File: src/rtl/pipe_hazard_sched.sv
// pipe_hazard_sched: stage enable/clear and PC control for the 5-stage core,
// with interrupt drain, halt handling and saturating stall/flush statistics.
module pipe_hazard_sched #(
   parameter int CNT_W     = 32,
   parameter int DRAIN_CYC = 3
) (
   input  logic             clk,
   input  logic             rst,
   input  logic [4:0]       id_req_a,
   input  logic [4:0]       id_req_b,
   input  logic             id_uses_a,
   input  logic             id_uses_b,
   input  logic             id_skip_load_use,
   input  logic [4:0]       ex_req_w,
   input  logic             ex_r_datamem,
   input  logic             ex_mispredict,
   input  logic             ex_halt,
   input  logic             mem_busy,
   input  logic             intr_req,
   input  logic             resume,
   output logic             pc_en,
   output logic [1:0]       pc_sel,
   output logic             ps1_en,
   output logic             ps2_en,
   output logic             ps3_en,
   output logic             ps4_en,
   output logic             ps1_clear,
   output logic             ps2_clear,
   output logic             ps3_clear,
   output logic             ps4_clear,
   output logic             intr_ack,
   output logic             halted,
   output logic [CNT_W-1:0] stall_cnt,
   output logic [CNT_W-1:0] flush_cnt
);
   typedef enum logic [1:0] {RUN, DRAIN, VECTOR, HALT} state_t;
   state_t state, nxt;
   logic [3:0] dcnt, dcnt_nxt;
   logic [3:0] en, clr;
   logic       load_use, flush_inc, stall_inc;

   assign load_use = ex_r_datamem && ex_req_w != 5'd0 && !id_skip_load_use &&
                     ((id_uses_a && id_req_a == ex_req_w) || (id_uses_b && id_req_b == ex_req_w));

   // en/clr bit 0 is PS1 (IF/ID) through bit 3 PS4 (MEM/WB)
   always_comb begin
      nxt       = state;
      dcnt_nxt  = dcnt;
      en        = 4'b1111;
      clr       = 4'b0000;
      pc_en     = 1'b1;
      pc_sel    = 2'd0;
      flush_inc = 1'b0;
      case (state)
         RUN:
            if (mem_busy) begin
               en    = 4'b0000;
               pc_en = 1'b0;
            end else if (ex_mispredict) begin
               pc_sel    = 2'd1;
               en        = 4'b1100;
               clr       = 4'b0011;
               flush_inc = 1'b1;
            end else if (ex_halt) begin
               pc_en = 1'b0;
               en    = 4'b1100;
               clr   = 4'b0010;
               nxt   = HALT;
            end else if (intr_req) begin
               pc_en    = 1'b0;
               en       = 4'b1110;
               clr      = 4'b0001;
               dcnt_nxt = 4'(DRAIN_CYC - 1);
               nxt      = (DRAIN_CYC == 1) ? VECTOR : DRAIN;
            end else if (load_use) begin
               pc_en = 1'b0;
               en    = 4'b1100;
               clr   = 4'b0010;
            end
         DRAIN:
            if (mem_busy) begin
               en    = 4'b0000;
               pc_en = 1'b0;
            end else begin
               // a late mispredict still redirects so the saved return PC is correct
               pc_en     = ex_mispredict;
               pc_sel    = ex_mispredict ? 2'd1 : 2'd0;
               en        = ex_mispredict ? 4'b1100 : 4'b1110;
               clr       = ex_mispredict ? 4'b0011 : 4'b0001;
               flush_inc = ex_mispredict;
               dcnt_nxt  = dcnt - 4'd1;
               nxt       = (dcnt == 4'd1) ? VECTOR : DRAIN;
            end
         VECTOR:
            if (mem_busy) begin
               en    = 4'b0000;
               pc_en = 1'b0;
            end else begin
               pc_sel = 2'd2;
               en     = 4'b1110;
               clr    = 4'b0001;
               nxt    = RUN;
            end
         HALT:
            if (resume) nxt = RUN;
            else begin
               en    = 4'b0000;
               pc_en = 1'b0;
            end
      endcase
      stall_inc = (state == RUN || state == DRAIN) && !pc_en;
      if (rst) begin
         en     = 4'b0000;
         clr    = 4'b1111;
         pc_en  = 1'b0;
         pc_sel = 2'd0;
      end
   end

   assign {ps4_en, ps3_en, ps2_en, ps1_en}             = en;
   assign {ps4_clear, ps3_clear, ps2_clear, ps1_clear} = clr;

   always_ff @(posedge clk or posedge rst) begin
      if (rst) begin
         state     <= RUN;
         dcnt      <= 4'd0;
         intr_ack  <= 1'b0;
         halted    <= 1'b0;
         stall_cnt <= '0;
         flush_cnt <= '0;
      end else begin
         state    <= nxt;
         dcnt     <= dcnt_nxt;
         intr_ack <= state == VECTOR && !mem_busy;
         halted   <= nxt == HALT;
         if (stall_inc && stall_cnt != '1) stall_cnt <= stall_cnt + CNT_W'(1);
         if (flush_inc && flush_cnt != '1) flush_cnt <= flush_cnt + CNT_W'(1);
      end
   end
endmodule

File: config.mk
export PLATFORM = asap7
export DESIGN_NAME = pipe_hazard_sched
export DESIGN_NICKNAME = d
export VERILOG_FILES = /design/src/rtl/pipe_hazard_sched.sv
export SDC_FILE = /design/constraint.sdc
export NUM_CORES = 1
export LEC_CHECK = 0
export ABC_AREA = 1
export BUFFER_PORTS_ARGS = -buffer_cell BUFx2_ASAP7_75t_R
export CAP_MARGIN = 20
export CELL_PAD_IN_SITES_DETAIL_PLACEMENT = 1
export CELL_PAD_IN_SITES_GLOBAL_PLACEMENT = 1
export CORE_MARGIN = 1
export CORE_UTILIZATION = 46
export CORNER = BC
export CTS_CLUSTER_SIZE = 10
export DETAILED_ROUTE_END_ITERATION = 10
export PLACE_DENSITY = 0.79
export REMOVE_ABC_BUFFERS = 1
export SETUP_SLACK_MARGIN = 15.0
export SKIP_CTS_REPAIR_TIMING = 1
export SYNTH_ARGS = -nofsm -noshare
export SYNTH_HDL_FRONTEND = slang
export SYNTH_SLANG_ARGS = --single-unit
File: constraint.sdc
# times in ps, capacitances in fF
create_clock -name clk -period 335 [get_ports clk]
set_clock_uncertainty 15 [all_clocks]
set_input_delay 16.75 -clock clk [delete_from_list [all_inputs] [get_ports clk]]
set_output_delay 16.75 -clock clk [all_outputs]
set_load 2 [all_outputs]
==> results of run 1 <==
==> cells in the final DEF (no fill, tap or decap), types with 11 or more instances in the layout <==
cell type | synthesis | final
XNOR2x2 | 11 | 11
DFFASRHQNx1 | 72 | 72
NOR2x1 | 38 | 38
XOR2x2 | 48 | 48
NAND2x1 | 65 | 65
AND3x1 | 24 | 24
BUFx2 | 8 | 115
INVx1 | 90 | 89
TIEHIx1 | 1 | 72
OAI21x1 | 96 | 96
AO21x1 | 18 | 18
AND2x2 | 16 | 16
==> cells in the mapped netlist (all sizes together) <==
cell | instances | share of area [%]
AND2 | 16 | 1.8
DFFASRHQN | 72 | 35
OAI21 | 96 | 14
AOI21 | 9 | 1.4
OR3 | 1 | 0.11
NAND3 | 8 | 2.3
AO32 | 2 | 0.30
OR2 | 1 | 0.11
AND3 | 25 | 2.8
INV | 98 | 5.7
BUF | 18 | 2.9
XNOR2 | 11 | 2.3
OA21 | 7 | 0.92
OR4 | 9 | 1.2
NOR3 | 9 | 2.4
AND4 | 2 | 0.26
AOI211 | 1 | 0.23
NOR2 | 39 | 4.5
TIEHI | 1 | 0.057
XOR2 | 48 | 9.9
NAND2 | 69 | 8.1
OR5 | 5 | 0.75
AO221 | 1 | 0.19
AO21 | 18 | 2.0
==> metrics by stage <==
stage	TNS, ps	cells	hold WS (ps)	util [%]
final	0	851	0.7249	56.12
after global routing	0	851	0.3017	56.12
after CTS	0	838	-29.59	55.54
after detailed placement	0	824	22.28	54.53
after global placement	0	824	22.22	54.53
after floorplan	-814.5	619	5.809	-
==> metal layers <==
layer	GRT usage, %	wire [um]	up-vias	share of wire [%]
M1	-	-	2101	-
M2	20.01	613	3018	38
M3	18.78	834	266	52
M4	2.953	121	59	7.5
M5	2.127	39	0	2.4
M6	0	0	0	0
M7	0	0	-	0
==> report_power, final <==
part,switching [uW],internal [uW]
logic,363,198
clock network,115,114
registers,41.3,274
total,520,587
==> worst max-delay path by stage <==
stage                      start            end
floorplan           stall_cnt[0]   stall_cnt[0]
global placement    stall_cnt[0]  stall_cnt[11]
detailed placement  stall_cnt[0]   stall_cnt[8]
CTS                 stall_cnt[0]   stall_cnt[8]
global route        stall_cnt[0]   stall_cnt[8]
finish              stall_cnt[0]  stall_cnt[20]
==> sequential cells by signal (all words and copies together), names as in the netlist <==
register	flops
flush_cnt	32
stall_cnt	32
dcnt	4
state	2
halted	1
intr_ack	1
==> cells by family (layout without fill, tap and decap cells) <==
kind of cell	Yosys count	in the layout	share of synthesized area [%]
xor gates and xnor gates	59	59	12.23
DFF	72	72	35.27
other	1	72	0.05653
and+or+nand+nor	184	184	24.38
buffers and inverters	116	236	8.555
AOI/OAI and AO/OA	134	134	19.50
==> final cells by class <==
cell class | instances | area, sq um | area share, %
repair buffers | 124 | 9.229 | 10.04
inverters | 98 | 4.418 | 4.806
clock buffers | 12 | 1.502 | 1.634
multi-input cells | 377 | 43.42 | 47.24
tie cells | 72 | 3.149 | 3.426
clock inverters | 2 | 0.1604 | 0.1745
flip-flops and latches | 72 | 27.29 | 29.70
well taps | 94 | 2.741 | 2.982
==> worst max-delay path, delay by kind of cell (launching register included) <==
family          cells  cell delay (ps)
simple gates        4               94
buf+inv             1               41
flops               1               61
compound gates      3               51
==> flow_metrics.tcl, run 1 <==
set metrics [dict create \
    htree_levels 3 \
    p_per_area_mw_per_mm2 12040 \
    crit_type "reg -> reg" \
    grt_pass1_vias 5481 \
    place_congestion 0.5594 \
    wl_um 1607 \
    die_y_um 14.97 \
    critPathSlowestCell "DFFASRHQNx1" \
    worstHoldPathCells 4 \
    root_buffer "BUFx4" \
    rsz0062_at_grt "false" \
    layout-drive-gt1-share_pct 32.10 \
    dpl.hpwl_um 1250 \
    cellLeakagePower_uw 0.05021 \
    ir_worst_vdd_v 0.004420 \
    numCtsBuffers 9 \
    die_area_sq_um 224.1 \
    drv_slew 0 \
    drc 0 \
    r2r-end "stall_cnt[20]" \
    maxSlewHeadroom_pct 60.50 \
    clk_pin_slew_ps 17 \
    insertion_delay_ps 48 \
    place_ws_ps 55.81 \
    placed_cell_area_sq_um 89.30 \
    synth.ff_latch_count 72 \
    clkSinkCount 72 \
    finalSetupViolCount 0 \
    p_total_uw 1107 \
    clockBufferDepth 2 \
    worstPathArrival_ps 317 \
    cpPeakStageDelay_ps 61 \
    grt_max_degree 58 \
    fin_ws_ps 44.82 \
    drt_iter0_markers 85 \
    worstPathCellList "NOR3x2 -> NAND3x2 -> NOR3x2 -> NAND3x2 -> OAI21x1 -> BUFx3 -> OAI21x1 -> OAI21x1" \
    finalHoldViolCount 0 \
    nFillCells 1226 \
    antenna_cells 0 \
    regToRegSetupSlack_ps 45 \
    postLayoutCellArea_sq_um 91.91 \
    num_vias 5444 \
    cts_tree "done" \
    vias_per_cell 6.397 \
    reg2reg_depth 8 \
    grt-ovfl-total 0 \
    min_to "flush_cnt[31]" \
    ys_types 33 \
    r2r_start "stall_cnt[0]" \
    ant_nets 0 \
    core_sq_um 163.8 \
    crit_path_start_kind "flip-flop" \
    fin_crit_sh_pct 86.62 \
    drtPass1Iterations 2 \
    tightest_slew_ps 126.4 \
    ios 103 \
    rows 47 \
    worstHoldPathType "in -> reg" \
    nets 780 \
    syn_area_per_cell_sq_um 0.1367 \
    grt.total_usage_pct 9.021 \
    crit_top_cell "OAI21x1" \
    initial_core_util_pct 47.24 \
    grt_pass1_wl_um 2657 \
    die_x_um 14.97 \
    ys_warn_count 1 \
    fin_crit_ps 290.2 \
    end_kind "flip-flop" \
    min_from "ex_mispredict" \
    area_growth_pct 18.79 \
    max_freq_mhz 3446 \
    wl_per_cell_um 1.888 \
    critPathRequiredTime_ps 362 \
    synthCells 566 \
    max-cap-violations 0 \
    numPortBuffers 102 \
    cp_max_fo 31 \
    synth_seq_area_share_pct 35.27 \
    synth_area_sq_um 77.38 \
    outcome "completed" \
]
(Power assumes the default switching activity.)
==> run 2, diff against run 1 <==
RECOVER_POWER = 100   (was default)
==> run 2 against run 1 <==
  * Design area decreased by 0.54%
  * Routed wire length increased by 0.19%
  * Sequential share of layout area increased by 0.16 points
  * Worst setup slack got worse by 11 ps
  * Die area unchanged
  * Final cell count unchanged
  * Critical path type unchanged
==> flow_metrics.tcl, run 2 (same netlist as run 1, synthesis figures left out) <==
set metrics [dict create \
    outcome "completed" \
    wl_m4_um 115 \
    max-cap-violations 0 \
    wl_um 1610 \
    area_growth_pct 18.15 \
    dpl.hpwl_um 1250 \
    ir_worst_vdd_v 0.004173 \
    worstHoldPathType "in -> reg" \
    finalSetupViolCount 0 \
    cellLeakagePower_uw 0.04971 \
    drv_slew 0 \
    layout_common_cells "BUFx2 (119), INVx1 (97), OAI21x1 (96), DFFASRHQNx1 (72), TIEHIx1 (72)" \
    grt_pass1_vias 5481 \
    worstSetupStartpoint "flush_cnt[0]" \
    cp_max_fo 24 \
    worstPathArrival_ps 329 \
    numPortBuffers 102 \
    ant_nets 0 \
    die_y_um 14.97 \
    clockBufferDepth 2 \
    reg2reg_depth 10 \
    grt_pass1_wl_um 2657 \
    drt_iter0_markers 62 \
    tns_ps 0 \
    num_vias 5476 \
    initial_core_util_pct 47.24 \
    core_sq_um 163.8 \
    finalHoldViolCount 0 \
    numCtsBuffers 9 \
    layout_commonest_cell "BUFx2" \
    grt.total_usage_pct 9.021 \
    maxSlewHeadroom_pct 41.67 \
    htree_levels 3 \
    worstHoldPathCells 4 \
    vias_per_cell 6.435 \
    m2_length_um 618 \
    grt_max_degree 58 \
    clkSinkCount 72 \
    layout-drive-gt1-share_pct 30.38 \
    top_regs "flush_cnt (32), stall_cnt (32), dcnt (4)" \
    place_congestion 0.5594 \
    grt-ovfl-total 0 \
    root_buffer "BUFx4" \
    p_per_area_mw_per_mm2 12020 \
    ios 103 \
    fin_crit_sh_pct 90.02 \
    p_total_uw 1099 \
    routed-wl-m3_um 837 \
    fin_util_pct 55.82 \
    crit_path_start_kind "flip-flop" \
    rsz0062_at_grt "false" \
    wl_per_cell_um 1.892 \
    crit_type "reg -> reg" \
    nets 780 \
    max_freq_mhz 3316 \
    rows 47 \
    insertion_delay_ps 48 \
    min_from "ex_mispredict" \
    fin_crit_ps 301.6 \
    die_x_um 14.97 \
    drc 0 \
    cts_tree "done" \
    clk_pin_slew_ps 17 \
    antenna_cells 0 \
    nFillCells 1238 \
    r2r_start "flush_cnt[0]" \
    critPathRequiredTime_ps 362 \
    end_kind "flip-flop" \
    die_area_sq_um 224.1 \
    tightest_slew_ps 186.7 \
    drtPass1Iterations 3 \
]
run 2: cell types whose count changed in the layout (fill, tap and decap cells not counted), moves of 3 or more:
cell,previous run,this run
NAND2x2,4,1
INVx2,9,1
INVx1,89,97
NAND2x1,65,68
BUFx3,8,4
BUFx2,115,119
run 2: final timing paths:
kind                                 end  slack (ps)
min                        flush_cnt[31]         0.8
max in group asynchronous   stall_cnt[6]         144
min reg2reg                flush_cnt[31]          22
min in group asynchronous       state[0]          29
max                        flush_cnt[24]          33
max reg2reg                flush_cnt[24]          33
run 2: power by group:
group          internal, uW  switching (uW)  leakage (uW)
Combinational           195             360        0.0408
Sequential              274            39.9       0.00760
Clock                   114             116       0.00133
run 2: per-stage QoR:
| stage | instance area (sq um) | worst slack (ps) | cells | hold WS, ps |
|---|---|---|---|---|
| after floorplan | 78.27 | -60.69 | 619 | 5.809 |
| after global placement | 89.30 | 62.68 | 824 | 22.22 |
| after detailed placement | 89.30 | 55.81 | 824 | 22.28 |
| after CTS | 90.96 | 53.44 | 838 | -29.59 |
| after global routing | 91.42 | 20.03 | 851 | 0.3119 |
| final | 91.42 | 33.44 | 851 | 0.7809 |
run 2: critical path: stages, from the launching register on:
cell and delay [ps]:
DFFASRHQNx1 54, NOR2x2 15, NAND2x1 18, NOR2x1 14, NAND2x1 20, NOR3x1 32
NAND3x2 37, NAND2x2 10, BUFx3 35, NAND2x1 22, OAI21x1 10
run 2: layout make-up:
cell class,count,area (sq um),area share [%]
repair buffers,124,9.171,10.03
well taps,94,2.741,2.998
tie cells,72,3.149,3.445
multi-input cells,377,43.10,47.15
clock buffers,12,1.502,1.643
clock inverters,2,0.1604,0.1754
inverters,98,4.301,4.705
flip-flops and latches,72,27.29,29.86
run 2: layer usage:
layer	part of all wire [%]	track usage (%)	vias to the layer above
M2	38	20.01	3058
M3	52	18.78	257
M7	0	0	-
M6	0	0	0
M5	2.4	2.127	0
M1	-	-	2102
M4	7.1	2.953	59
==> run 3, diff against run 2 <==
CORE_UTILIZATION = 49   (was 46)
PLACE_DENSITY = 0.84   (was 0.79)
clock period = 350 ps   (was 335 ps; I/O delays follow)
==> run 3 against run 2 <==
  * Routed wire length up 0.56%
  * Clock power shrank 3%
  * Register-to-register slack improved by 3 ps
  * Critical endpoint is now stall_cnt[10]
==> flow_metrics.tcl, run 3 (same netlist as run 1, synthesis figures left out) <==
set metrics [dict create \
    outcome "completed" \
    grt-ovfl-total 0 \
    drt_iter0_markers 119 \
    rows 46 \
    drtPass1Iterations 4 \
    nFillCells 1223 \
    ant_nets 0 \
    worstHoldPathType "in -> reg" \
    postLayoutCellArea_sq_um 91.26 \
    drc 0 \
    area_growth_pct 17.94 \
    cp_max_fo 31 \
    place_congestion 0.5639 \
    antenna_cells 0 \
    fin_crit_ps 313.2 \
    max_freq_mhz 3193 \
    final_cells 846 \
    layout-drive-gt1-share_pct 30.37 \
    tightest_slew_ps 193.7 \
    max-cap-violations 0 \
    finalHoldViolCount 0 \
    end_kind "flip-flop" \
    root_buffer "BUFx4" \
    maxSlewHeadroom_pct 39.48 \
    clk_pin_slew_ps 17 \
    vias_per_cell 6.441 \
    numPortBuffers 102 \
    grt_pass1_vias 5247 \
    p_total_uw 1053 \
    critPathRequiredTime_ps 378 \
    num_vias 5449 \
    crit_path_start_kind "flip-flop" \
    finalSetupViolCount 0 \
    dpl.hpwl_um 1260 \
    layout_common_cells "BUFx2 (116), INVx1 (97), OAI21x1 (96), DFFASRHQNx1 (72), TIEHIx1 (72)" \
    fin_crit_sh_pct 89.49 \
    core_sq_um 155.6 \
    dp.cells 819 \
    clkSinkCount 72 \
    placed_cell_area_sq_um 89.10 \
    numCtsBuffers 9 \
    htree_levels 3 \
    wl_per_cell_um 1.914 \
    reg2reg_depth 8 \
    crit_type "reg -> reg" \
    ir_worst_vdd_v 0.004851 \
    p_per_area_mw_per_mm2 11530 \
    layout_commonest_cell "BUFx2" \
    clockBufferDepth 2 \
    top_regs "flush_cnt (32), stall_cnt (32), dcnt (4)" \
    cts_tree "done" \
    endpoint "stall_cnt[10]" \
    grt_pass1_wl_um 2604 \
    cellLeakagePower_uw 0.04977 \
    worstPathArrival_ps 341 \
    regToRegSetupSlack_ps 37 \
    grt.total_usage_pct 9.486 \
    drv_slew 0 \
    initial_core_util_pct 49.73 \
    ios 103 \
    worstSetupStartpoint "stall_cnt[0]" \
    die_area_sq_um 212.2 \
    insertion_delay_ps 48 \
    die_x_um 14.57 \
    r2r_start "stall_cnt[0]" \
    r2r-end "stall_cnt[10]" \
    wl_um 1619 \
    nets 776 \
    grt_max_degree 49 \
    fin_util_pct 58.65 \
    rsz0062_at_grt "false" \
    die_y_um 14.57 \
]
## run 3: how the worst min path moves through the flow
stage	end	cells after the start	start
after floorplan	halted	1	ex_halt
after global placement	flush_cnt[31]	1	flush_cnt[31]
after detailed placement	halted	2	ex_halt
after CTS	halted	2	ex_halt
after global routing	flush_cnt[31]	4	ex_mispredict
final	flush_cnt[31]	4	ex_mispredict
## run 3: power breakdown
group | switching [uW] | internal (uW) | leakage [uW]
clock | 117 | 106 | 0.00137
combinational | 342 | 185 | 0.0408
sequential | 41.0 | 262 | 0.00760
total | 499 | 553 | 0.0498
## run 3: worst max-delay path: stages (launching register included)
cell and delay, ps:
DFFASRHQNx1 61, NOR3x2 24, NAND3x2 24, NOR3x2 25
NAND3x2 23, OAI21x1 13, BUFx2 62, OAI21x1 30
OAI21x1 12
## run 3: metal layers
layer  track usage, %  up-vias  wire (um)
M7                  0        -          0
M6                  0        0          0
M5              2.780        0         47
M4              2.648       61        133
M3              18.92      256        815
M2              21.96     3037        622
M1                  -     2095          -
## run 3: metrics by stage
stage | hold slack (ps) | setup slack (ps) | setup TNS [ps]
floorplan | 6.559 | -45.69 | -349.5
CTS | -30.06 | 54.34 | 0
finish | 2.018 | 36.79 | 0
global route | 1.292 | 24.15 | 0
detailed placement | 22.70 | 61.58 | 0
global placement | 22.37 | 65.35 | 0
## run 3: layout make-up
cell class	instances	area (sq um)	share of cell area [%]
repair buffers	120	8.981	9.842
flip-flops and latches	72	27.29	29.91
well taps	92	2.683	2.940
tie cells	72	3.149	3.451
inverters	98	4.301	4.713
clock inverters	4	0.3208	0.3515
clock buffers	11	1.385	1.518
multi-input cells	377	43.14	47.28
